===== config.mk =====
export PLATFORM = asap7
export DESIGN_NAME = clk_div_monitor
export DESIGN_NICKNAME = d
export VERILOG_FILES = /design/src/rtl/clk_div_monitor.sv
export SDC_FILE = /design/constraint.sdc
export NUM_CORES = 1
export LEC_CHECK = 0
export BUFFER_PORTS_ARGS = -buffer_cell BUFx2_ASAP7_75t_R
export CAP_MARGIN = 20
export CORE_MARGIN = 1
export CORE_UTILIZATION = 52
export CORNER = TC
export CTS_CLUSTER_SIZE = 30
export DETAILED_ROUTE_END_ITERATION = 7
export PLACE_DENSITY = 0.86
export SYNTH_ARGS = -nofsm -noshare
export SYNTH_HDL_FRONTEND = slang
export SYNTH_SLANG_ARGS = --single-unit

===== constraint.sdc =====
# times in ps, capacitances in fF
create_clock -name clk -period 285 [get_ports clk]
set_clock_uncertainty 20 [all_clocks]
set_input_delay 14.25 -clock clk [delete_from_list [all_inputs] [get_ports clk]]
set_output_delay 14.25 -clock clk [all_outputs]
set_load 2 [all_outputs]

===== src/rtl/clk_div_monitor.sv =====
// clk_div_monitor: measures the period and high time of the 3.5x divided clock
// in the source clock domain. It checks for the alternating 3/4-cycle period
// pattern and reports lock status, error pulses and a saturating error count.
module clk_div_monitor #(
  parameter int unsigned PERIOD_LO = 3,
  parameter int unsigned LOCK_CNT  = 4,
  parameter int unsigned TIMEOUT   = 16,
  parameter int unsigned CNT_W     = 5,
  parameter int unsigned ERR_W     = 8
) (
  input  logic             clk,
  input  logic             rst,
  input  logic             div_in,
  output logic [CNT_W-1:0] period,
  output logic [CNT_W-1:0] high_cnt,
  output logic             period_vld,
  output logic             locked,
  output logic             err,
  output logic [ERR_W-1:0] err_cnt
);

  localparam int unsigned GW = $clog2(LOCK_CNT + 1);

  localparam logic [CNT_W-1:0] CYC_MAX = '1;
  localparam logic [CNT_W-1:0] CYC_ONE = CNT_W'(1);
  localparam logic [CNT_W-1:0] P_LO    = CNT_W'(PERIOD_LO);
  localparam logic [CNT_W-1:0] P_HI    = CNT_W'(PERIOD_LO + 1);
  localparam logic [CNT_W-1:0] T_OUT   = CNT_W'(TIMEOUT);
  localparam logic [GW-1:0]    G_MAX   = GW'(LOCK_CNT);
  localparam logic [GW-1:0]    G_ONE   = GW'(1);
  localparam logic [ERR_W-1:0] E_MAX   = '1;
  localparam logic [ERR_W-1:0] E_ONE   = ERR_W'(1);

  typedef enum logic {
    IDLE,
    TRACK
  } state_t;

  state_t state, state_nx;

  logic             s1, s2, s3;
  logic             rise, fall;
  logic [CNT_W-1:0] cyc;
  logic [CNT_W-1:0] hi;
  logic [GW-1:0]    good_cnt;
  logic             prev_good;
  logic             meas;
  logic             tmo;
  logic             good;
  logic             err_nx;

  assign rise = s2 & ~s3;
  assign fall = ~s2 & s3;

  // Two-flop synchronizer for the asynchronous divided clock plus an edge-detect delay flop
  always_ff @(posedge clk) begin
    if (rst) begin
      s1 <= 1'b0;
      s2 <= 1'b0;
      s3 <= 1'b0;
    end else begin
      s1 <= div_in;
      s2 <= s1;
      s3 <= s2;
    end
  end

  // Rise-to-rise cycle counter and high-time counter, both saturating
  always_ff @(posedge clk) begin
    if (rst) begin
      cyc <= '0;
      hi  <= '0;
    end else begin
      if (rise) begin
        cyc <= CYC_ONE;
      end else if (cyc != CYC_MAX) begin
        cyc <= cyc + CYC_ONE;
      end

      if (rise) begin
        hi <= CYC_ONE;
      end else if (s2 && (hi != CYC_MAX)) begin
        hi <= hi + CYC_ONE;
      end
    end
  end

  // State register
  always_ff @(posedge clk) begin
    if (rst) begin
      state <= IDLE;
    end else begin
      state <= state_nx;
    end
  end

  // Next state, measurement strobe, timeout and period classification
  always_comb begin
    state_nx = state;
    meas     = 1'b0;
    tmo      = 1'b0;
    case (state)
      IDLE: begin
        if (rise) begin
          state_nx = TRACK;
        end
      end
      TRACK: begin
        // A rise arriving in the same cycle as the timeout wins
        if (rise) begin
          meas = 1'b1;
        end else if (cyc == T_OUT) begin
          tmo      = 1'b1;
          state_nx = IDLE;
        end
      end
      default: state_nx = IDLE;
    endcase
    // Holding `period` as the previous measurement lets it double as the alternation reference
    good   = meas && ((cyc == P_LO) || (cyc == P_HI)) && (!prev_good || (cyc != period));
    err_nx = (meas && !good) || tmo;
  end

  // Measurement outputs, lock tracking and saturating error count
  always_ff @(posedge clk) begin
    if (rst) begin
      period     <= '0;
      high_cnt   <= '0;
      period_vld <= 1'b0;
      locked     <= 1'b0;
      err        <= 1'b0;
      err_cnt    <= '0;
      good_cnt   <= '0;
      prev_good  <= 1'b0;
    end else begin
      period_vld <= meas;
      err        <= err_nx;

      if (fall) begin
        high_cnt <= hi;
      end

      if (meas) begin
        period <= cyc;
      end

      if (good) begin
        prev_good <= 1'b1;
        if (good_cnt != G_MAX) begin
          good_cnt <= good_cnt + G_ONE;
        end
        if (good_cnt >= (G_MAX - G_ONE)) begin
          locked <= 1'b1;
        end
      end else if (err_nx) begin
        prev_good <= 1'b0;
        good_cnt  <= '0;
        locked    <= 1'b0;
      end

      if (err_nx && (err_cnt != E_MAX)) begin
        err_cnt <= err_cnt + E_ONE;
      end
    end
  end

endmodule


==> metrics.md, run 1 <==
| Metric | Value |
|---|---|
| Area grow syn2layout | `23.8%` |
| Number of global-route vias before repair | `1795` |
| Max Used Layer | `M5` |
| Largest net degree at the start of global routing | `15` |
| Hold Crit Class | `in2reg` |
| Final setup viols | `2` |
| WL M4 | `roughly 24 um` |
| Yosys reg bits | `39` |
| Minimum clock period | `285 ps` |
| I/O Pins | `24` |
| DP HPWL | `338 um` |
| Die H | `about 9.2 um` |
| Detail Route Antenna Nets | `0` |
| # H-tree levels | `2` |
| Leakage power | `34.3 nW` |
| First-pass GRT wire length | `760 um` |
| Final hold vios | `0` |
| CTS Buf Count | `5` |
| Status | `finished, violations left` |
| Nets | `265` |
| Ys flop type | `DFFHQNx1` |
| Layout cell share with drive strength beyond 1 | `45.2%` |
| Worst Path Max Fanout | `5` |
| Req. time, crit path | `305 ps` |
| Post-Synthesis Cell Area | `26.7 sq um` |
| Avg WL per Cell | `1.42 um` |
| Least-Margin Pin Slew | `89.9 ps` |
| Fillers | `264` |
| Pre-antenna DRT Iters | `3` |
| Final Power | `289 uW` |
| Core Util, Final | `around two thirds` |
| Die X | `9.17 um` |
| Sequential area share after synthesis | `42.6%` |
| Placement Setup Slack | `-9.37 ps` |
| Max_slew headroom | `between 70 and 80%` |
| Drt initial violations | `30` |
| Row count | `26` |
| Setup crit end kind | `flop` |
| M2 wire length | `190 um` |
| Fin area | `around 33 sq um` |
| Resize count post-CTS | `0` |
| Crit path DAT | `305 ps` |
| IO buf count | `23` |
| CTS sink cnt | `39` |
| Power Density | `8740 mW/mm^2` |
| DR DRC count | `0` |
| Peak VDD IR | `about 2400 uV` |
| GR Util All Layers | `under 10%` |
| Routed via count | `roughly 1900` |
| Placed Instance Area | `between 30 and 40 sq um` |
| Unrepaired setup endpoints after global routing | `true` |
| Initial Utilization | `53.4%` |
| Core box area | `50.0 sq um` |
| Gate Count Post-Synth | `around 200` |
| Total nets after synthesis | `~200` |
| M3 wire len | `approximately 220 um` |
| Clock-pin slew on the worst setup and hold paths | `36 ps` |
| Count of yosys warnings during synthesis | `1` |
| Worst skew pair latency | `~54 ps` |
| Max_cap viols | `0` |
| Commonest cells after routing, fill and taps aside | `DFFHQNx1, BUFx2, INVx1` |
| WS Path Type | `reg2reg` |
| GP Congestion | `0.533` |
| Worst Setup Start Kind | `flop` |
| Maximum buffer depth of the clock tree | `2` |
| Grt ovf | `0` |
| Synth Area per Inst | `0.132 sq um` |
| Slew Limit Fails | `0` |
| DRT Wirelength | `~450 um` |
| Commonest non-fill, non-tap cell in the layout | `DFFHQNx1` |
| Avg Vias per Cell | `between 6 and 7` |
| Die Footprint | `84.0 sq um` |
| Distinct cells, synth | `30` |
| CTS tree | `built` |
| Period utilisation layout | `100%` |
| Failing checks | `negative setup slack` |
| Root Driver | `BUFx2` |
| Antenna Cells | `0` |
| Max Clk Rate | `3.50 GHz` |
| Final WS setup | `-0.380 ps` |
| Async set or reset register ratio after synthesis | `0%` |
==> registers in the layout (all words and copies together) (netlist names), 3 cells and up <==
register	flops
cyc	5
hi	5
period	5
err_cnt	8
good_cnt	3
high_cnt	5
==> synthesized netlist by cell type (all sizes together) (6+ instances only) <==
cell type | n | area (sq um)
OR3 | 10 | 0.875
OA211 | 15 | 1.75
NAND2 | 13 | 1.14
INV | 35 | 1.57
BUF | 9 | 0.962
OA21 | 13 | 1.33
AND2 | 9 | 0.787
NOR2 | 12 | 1.05
DFFHQN | 39 | 11.4
AO21 | 6 | 0.554
==> metal layers <==
metal	vias up	GRT usage, %
M5	0	1.95
M6	0	0
M1	799	-
M3	70	13.6
M4	15	2.54
M2	1009	14.8
M7	-	0
==> cells by family after synthesis <==
kind of cell	Yosys count	synth area share (%)
DFF	39	42.6
buffers and inverters	44	9.50
AOI/OAI and AO/OA	48	20.3
and+or+nand+nor	65	23.2
xor gates and xnor gates	7	4.42
==> critical path, stage by stage (launching register included) <==
cell	delay (ps)
DFFHQNx1	74
BUFx3	27
AND5x2	40
AO21x2	31
OAI21x1	25
OR4x1	45
OAI21x1	9
==> layout make-up <==
type	count	area [sq um]	area share, %
multi-input combinational	121	12.9	39.1
sequential	39	11.4	34.5
timing repair buffer	60	4.90	14.8
inverter	35	1.57	4.77
tap	52	1.52	4.59
clock buffer	7	0.685	2.07
clock inverter	1	0.0729	0.221
==> repair_timing <==
action / 4_1_cts / 5_1_grt
endpoints found under the setup margin: 7 / 7
hold endpoints to repair: 13 / 0
setup buffers: 7 / 0
gates cloned: 1 / 0
pin swaps: 6 / 5
hold buffers: 5 / 0
==> final timing paths <==
path / startpoint / endpoint / slack [ps] / depth (start not counted)
worst min-delay path: div_in / s1 / 4 / 5
worst min register to register: s1 / s2 / 28 / 1
worst max register to register: cyc[2] / err_cnt[7] / -0.4 / 6
worst max-delay path: cyc[2] / err_cnt[7] / -0.4 / 6
==> power by group <==
| group | switching, mW | leakage [nW] | internal, mW |
|---|---|---|---|
| clock | 0.0542 | 0.861 | 0.0403 |
| combinational | 0.0126 | 24.8 | 0.0145 |
| sequential | 0.00268 | 8.64 | 0.164 |
| total | 0.0694 | 34.3 | 0.219 |
==> per-stage QoR <==
step	hold slack (ps)	setup TNS [ps]	cells
floorplan	0.296	-0.504	203
global placement	16.9	-12.0	295
detailed placement	17.1	-29.7	295
CTS	2.84	0	315
global route	0.941	-33.5	315
finish	4.36	-0.595	315
(Power assumes the default switching activity.)
==> run 2, diff against run 1 <==
- CORE_UTILIZATION: 52 -> 53
- CTS_BUF_LIST: unset -> BUFx4_ASAP7_75t_R BUFx8_ASAP7_75t_R
- PLACE_DENSITY: 0.86 -> 0.87
==> run 2 against run 1 <==
  * The run still ends with negative setup slack unresolved
  * Critical path depth rose by 1
  * Wire length rose by 4.9%
  * Combinational power barely moved
  * Power up 6.3%
  * Clock power up 19%
  * Cell count down 0.63%
  * Die area shrank 1.5%
  * Non-clock buffer count unchanged
  * Sequential power hardly changed
  * Critical path type unchanged
  * Largest power group unchanged
==> metrics.md, run 2 (synthesis gave the netlist of run 1 again) <==
| Metric | Value |
|---|---|
| WS Path Type | `reg2reg` |
| Bufs and invs on worst path | `2` |
| Max Clk Rate | `3.45 GHz` |
| Failing checks | `negative setup slack` |
| Reg2Reg Depth | `7` |
| Req. time, crit path | `between 300 and 400 ps` |
| First-pass GRT wire length | `just under 800 um` |
| Nets | `265` |
| Least-Margin Pin Slew | `around 120 ps` |
| Most flops, register | `err_cnt` |
| Crit-path cells | `INVx2 > AND5x2 > AO21x2 > BUFx6f > AND4x1 > OA21x2 > OA21x2` |
| IO buf count | `23` |
| Crit path DAT | `314 ps` |
| Clock-pin slew on the worst setup and hold paths | `22 ps` |
| Slowest-stage cell, CP | `DFFHQNx2` |
| Minimum clock period | `290 ps` |
| Status | `finished, violations left` |
| P_sw | `66.6 uW` |
| Drt initial violations | `33` |
| CTS Buf Count | `5` |
| Die H | `9.10 um` |
| GP Congestion | `0.522` |
| Grt ovf | `0` |
| Die X | `9.10 um` |
| Routed via count | `1953` |
| Internal Power | `240 uW` |
| Beginning of the critical path | `cyc[4]` |
| # H-tree levels | `2` |
| GR Util All Layers | `between 7 and 8%` |
| Max_slew headroom | `61.6%` |
| Avg WL per Cell | `1.50 um` |
| Largest net degree at the start of global routing | `20` |
| Worst r2r dst | `good_cnt[2]` |
| Core box area | `47.4 sq um` |
| Maximum buffer depth of the clock tree | `2` |
| Final setup viols | `4` |
| Core Util, Final | `70.3%` |
| Worst Setup Start Kind | `flop` |
| Commonest cells after routing, fill and taps aside | `DFFHQNx1, INVx1, BUFx3` |
| Worst R2R Start | `cyc[4]` |
| Hold Path Origin | `div_in` |
| R2R Setup Slk | `-5 ps` |
| Power Density | `about 9000 mW/mm^2` |
| Fillers | `between 200 and 250` |
| CTS sink cnt | `39` |
| Row count | `25` |
| Max incr delay on CP | `71 ps` |
| Fin cells | `between 300 and 400` |
| Root Driver | `BUFx4` |
| CTS tree | `built` |
| Most used cell, CP | `OA21x2` |
| DR DRC count | `0` |
| I/O Pins | `24` |
| Final WS setup | `-4.57 ps` |
| Hold Crit Class | `in2reg` |
| Commonest non-fill, non-tap cell in the layout | `DFFHQNx1` |
| Slew Limit Fails | `0` |
| Unrepaired setup endpoints after global routing | `true` |
| Max_cap viols | `0` |
| Area grow syn2layout | `24.7%` |
| Max reg flops | `8` |
| Leakage power | `35.0 nW` |
| Setup crit end kind | `flop` |
| Final hold vios | `0` |
| Worst Path Max Fanout | `4` |
| DP HPWL | `around 330 um` |
| Number of global-route vias before repair | `1808` |
| Die Footprint | `82.8 sq um` |
| Clk network pwr share | `a little over a third` |
| Layout cell share with drive strength beyond 1 | `45.6%` |
| Pre-antenna DRT Iters | `3` |
| Avg Vias per Cell | `6.24` |
| Initial Utilization | `approximately 56%` |
| CP top delay family | `compound AO/OA/AOI/OAI gates` |
| Peak VDD IR | `2430 uV` |
| Period utilisation layout | `102%` |
| Post-Place Cells | `291` |
| Antenna Cells | `0` |
| Hold Path Stages | `5` |
| Combinational power share | `8.7%` |
| Sequential share of power | `54.7%` |
| Switch share | `21.7%` |
| Worst skew pair latency | `roughly 55 ps` |
| Hold EP | `s1` |
| DRT Wirelength | `469 um` |
| Detail Route Antenna Nets | `0` |
==> run 2: changes by cell type in the layout (fill, tap and decap cells not counted), sizes merged <==
cell,before,now
BUF,67,68
INV,36,35
==> run 2: worst max-delay path by stage <==
stage	end	cells after the start	slack [ps]
6_report	good_cnt[2]	7	-5
5_1_grt	good_cnt[2]	7	-11
3_5_place_dp	err_cnt[4]	6	-9
4_1_cts	good_cnt[2]	7	-4
2_1_floorplan	err_cnt[5]	7	-0.5
3_3_place_gp	err_cnt[5]	6	-6
==> run 2: metrics by stage <==
step | setup TNS [ps] | instance area, sq um | hold slack, ps | power (mW) | setup slack [ps]
after global placement | -13.3 | 31.0 | 17.8 | 0.198 | -5.76
final | -6.43 | 33.3 | 7.31 | 0.307 | -4.57
after detailed placement | -24.4 | 31.0 | 17.9 | 0.199 | -9.11
after CTS | -4.48 | 32.7 | 6.39 | 0.307 | -3.84
after floorplan | -0.504 | 26.7 | 0.296 | 0.194 | -0.504
after global routing | -41.8 | 33.3 | 7.15 | 0.314 | -11.0
==> run 2: layout make-up <==
class	count	area (sq um)	share of cell area (%)
multi-input cells	121	13.0	38.9
flip-flops and latches	39	11.4	34.2
repair buffers	60	4.96	14.9
inverters	35	1.57	4.73
well taps	50	1.46	4.38
clock buffers	8	0.962	2.89
==> run 2: repair_timing <==
action	in CTS	in global routing
setup endpoints to repair	4	5
hold endpoints to repair	9	0
setup buffers	2	6
cloned	1	0
pin swaps	2	7
hold buffers	5	0
gates resized for setup	0	1
==> run 2: worst min-delay path: stages <==
cell	delay [ps]
BUFx2	15
BUFx2	17
BUFx2	17
AND2x2	17
BUFx2	17
==> run 2: power by group through the flow <==
stage                     Clock (mW)  Sequential [mW]  Combinational, mW
final                          0.112            0.168             0.0268
after floorplan                    0            0.174             0.0208
after global routing           0.118            0.168             0.0280
after detailed placement           0            0.175             0.0237
after global placement             0            0.175             0.0233
after CTS                      0.113            0.168             0.0265
==> run 2: metal layers <==
layer | vias to the layer above | global-route usage [%] | routed length [um]
M2 | 1030 | 16.8 | 177
M6 | 0 | 0 | 0
M3 | 106 | 14.0 | 229
M7 | - | 0 | 0
M5 | 0 | 2.69 | 16
M1 | 797 | - | -
M4 | 20 | 2.93 | 45
==> run 3, diff against run 2 <==
- CORE_UTILIZATION: 53 -> 45
- GPL_TIMING_DRIVEN: unset -> 0
- PLACE_DENSITY: 0.87 -> 0.77
==> run 3 against run 2 <==
  * The run still ends with negative setup slack unresolved
  * Global-route usage down 1.7 points
  * Die area rose by 14%
  * Sequential cell count is the same
  * Cell count decreased by 0.96%
  * Fmax up 0.71%
  * Clock-buffer cell count did not move
  * Sequential power is essentially flat
  * Core utilization down 14 points
  * Wire length is 7.2% lower
  * Sequential share of layout area up 0.81 points
  * Critical path type unchanged
  * Largest cell class unchanged
  * Highest routed layer unchanged
==> metrics.md, run 3 (synthesis gave the netlist of run 1 again) <==
| Metric | Value |
|---|---|
| CTS tree | `built` |
| Final hold vios | `0` |
| Worst Setup Start Kind | `flop` |
| Post-Place Cells | `about 280` |
| Slew Limit Fails | `0` |
| Max Clk Rate | `3.48 GHz` |
| # H-tree levels | `2` |
| Setup TNS | `-2.54 ps` |
| Sequential share of power | `56.7%` |
| Clk network pwr share | `33.8%` |
| Resize count post-CTS | `0` |
| Max Used Layer | `M5` |
| Switch share | `21.9%` |
| Root Driver | `BUFx4` |
| I/O Pins | `24` |
| Req. time, crit path | `between 300 and 400 ps` |
| Crit path DAT | `321 ps` |
| Max_cap viols | `0` |
| Status | `finished, violations left` |
| Die Footprint | `94.1 sq um` |
| Max incr delay on CP | `63 ps` |
| Max_slew headroom | `82.1%` |
| Most used cell, CP | `NOR2x1` |
| M2 wire length | `196 um` |
| Minimum clock period | `288 ps` |
| Routed via count | `roughly 1900` |
| DR DRC count | `0` |
| DRT Wirelength | `approximately 440 um` |
| Power Density | `9060 mW/mm^2` |
| Maximum buffer depth of the clock tree | `2` |
| Failing checks | `negative setup slack` |
| Final Power | `295 uW` |
| Crit-path cells | `OR4x1 > NOR2x1 > AND4x2 > NOR2x1 > AO21x1 > OA211x2` |
| Setup crit end kind | `flop` |
| IO buf count | `23` |
| P_sw | `64.7 uW` |
| Peak VDD IR | `roughly 2300 uV` |
| Grt ovf | `0` |
| Initial Utilization | `a little under half` |
| Most flops, register | `err_cnt` |
| Commonest non-fill, non-tap cell in the layout | `DFFHQNx1` |
| Slowest-stage cell, CP | `DFFHQNx1` |
| Drt initial violations | `26` |
| Max reg flops | `8` |
| WS Path Type | `reg2reg` |
| Clock-pin slew on the worst setup and hold paths | `22 ps` |
| Fin cells | `310` |
| Nets | `256` |
| Pre-antenna DRT Iters | `3` |
| GP Congestion | `0.500` |
| Unrepaired setup endpoints after global routing | `true` |
| Period utilisation layout | `101%` |
| Worst skew pair latency | `55 ps` |
| First-pass GRT wire length | `722 um` |
| Core box area | `58.0 sq um` |
| Final setup viols | `1` |
| Leakage power | `32.8 nW` |
| WL M4 | `24 um` |
| Largest net degree at the start of global routing | `12` |
| Final WS setup | `-2.54 ps` |
| CTS Buf Count | `5` |
| Combinational power share | `9.5%` |
| Row count | `28` |
| Core Util, Final | `56.1%` |
| M3 wire len | `between 200 and 250 um` |
| Worst Path Max Fanout | `7` |
| Avg Vias per Cell | `6.01` |
| Die X | `approximately 9.7 um` |
| Die H | `9.70 um` |
| Avg WL per Cell | `1.40 um` |
| Internal Power | `230 uW` |
| GR Util All Layers | `5.72%` |
| Least-Margin Pin Slew | `about 57 ps` |
| CTS sink cnt | `39` |
| Commonest cells after routing, fill and taps aside | `DFFHQNx1, BUFx2, INVx1` |
| DP HPWL | `roughly 310 um` |
| Layout cell share with drive strength beyond 1 | `between 40% and 50%` |
| Hold Crit Class | `in2reg` |
| Detail Route Antenna Nets | `0` |
| Number of global-route vias before repair | `1685` |
| Area grow syn2layout | `21.8%` |
| Antenna Cells | `0` |
-- run 3: what timing repair did --
action / in CTS / in global routing
endpoints found under the setup margin: 8 / 5
hold endpoints to repair: 13 / 0
cloned: 1 / 0
hold buffers: 6 / 0
pin swaps: 3 / 7
setup buffers: 4 / 9
-- run 3: critical path: cells and delay by family, from the launching register on --
kind / cells / cell delay [ps]
AO/OA/AOI/OAI: 2 / 57
flip-flops: 1 / 63
AND/OR/NAND/NOR: 4 / 144
-- run 3: power groups by stage --
stage / Sequential, mW / Combinational (mW) / Clock [mW]
finish: 0.167 / 0.0281 / 0.0996
global route: 0.167 / 0.0294 / 0.107
CTS: 0.167 / 0.0263 / 0.102
detailed placement: 0.174 / 0.0246 / 0
global placement: 0.174 / 0.0244 / 0
floorplan: 0.174 / 0.0208 / 0
-- run 3: routing by layer --
layer / vias up / global-route usage, %
M7: - / 0
M6: 0 / 0
M5: 0 / 1.72
M4: 14 / 2.11
M3: 64 / 10.6
M2: 1006 / 13.5
M1: 779 / -
-- run 3: area by class of cell --
type                    count  area [sq um]
fillers                   314          25.4
multi-input cells         121          12.9
flip-flops and latches     39          11.4
repair buffers             42          3.25
well taps                  56          1.63
inverters                  35          1.57
plain buffers               9         0.962
clock buffers               8         0.816
-- run 3: through the flow --
step / hold WS (ps) / cell area, sq um / worst slack, ps
6_report: 7.69 / 32.5 / -2.54
5_1_grt: 6.38 / 32.5 / -7.49
4_1_cts: 6.69 / 31.7 / 0.584
3_5_place_dp: 17.1 / 30.0 / -15.9
3_3_place_gp: 17.2 / 30.0 / -13.1
2_1_floorplan: 0.296 / 26.7 / -0.504
-- run 3: worst paths after layout --
| kind | start | endpoint | slack (ps) | cells after the start |
|---|---|---|---|---|
| worst max-delay path | err_cnt[1] | err_cnt[1] | -3 | 6 |
| worst min-delay path | div_in | s1 | 8 | 5 |
| worst max register to register | err_cnt[1] | err_cnt[1] | -3 | 6 |
| worst min register to register | s1 | s2 | 30 | 1 |
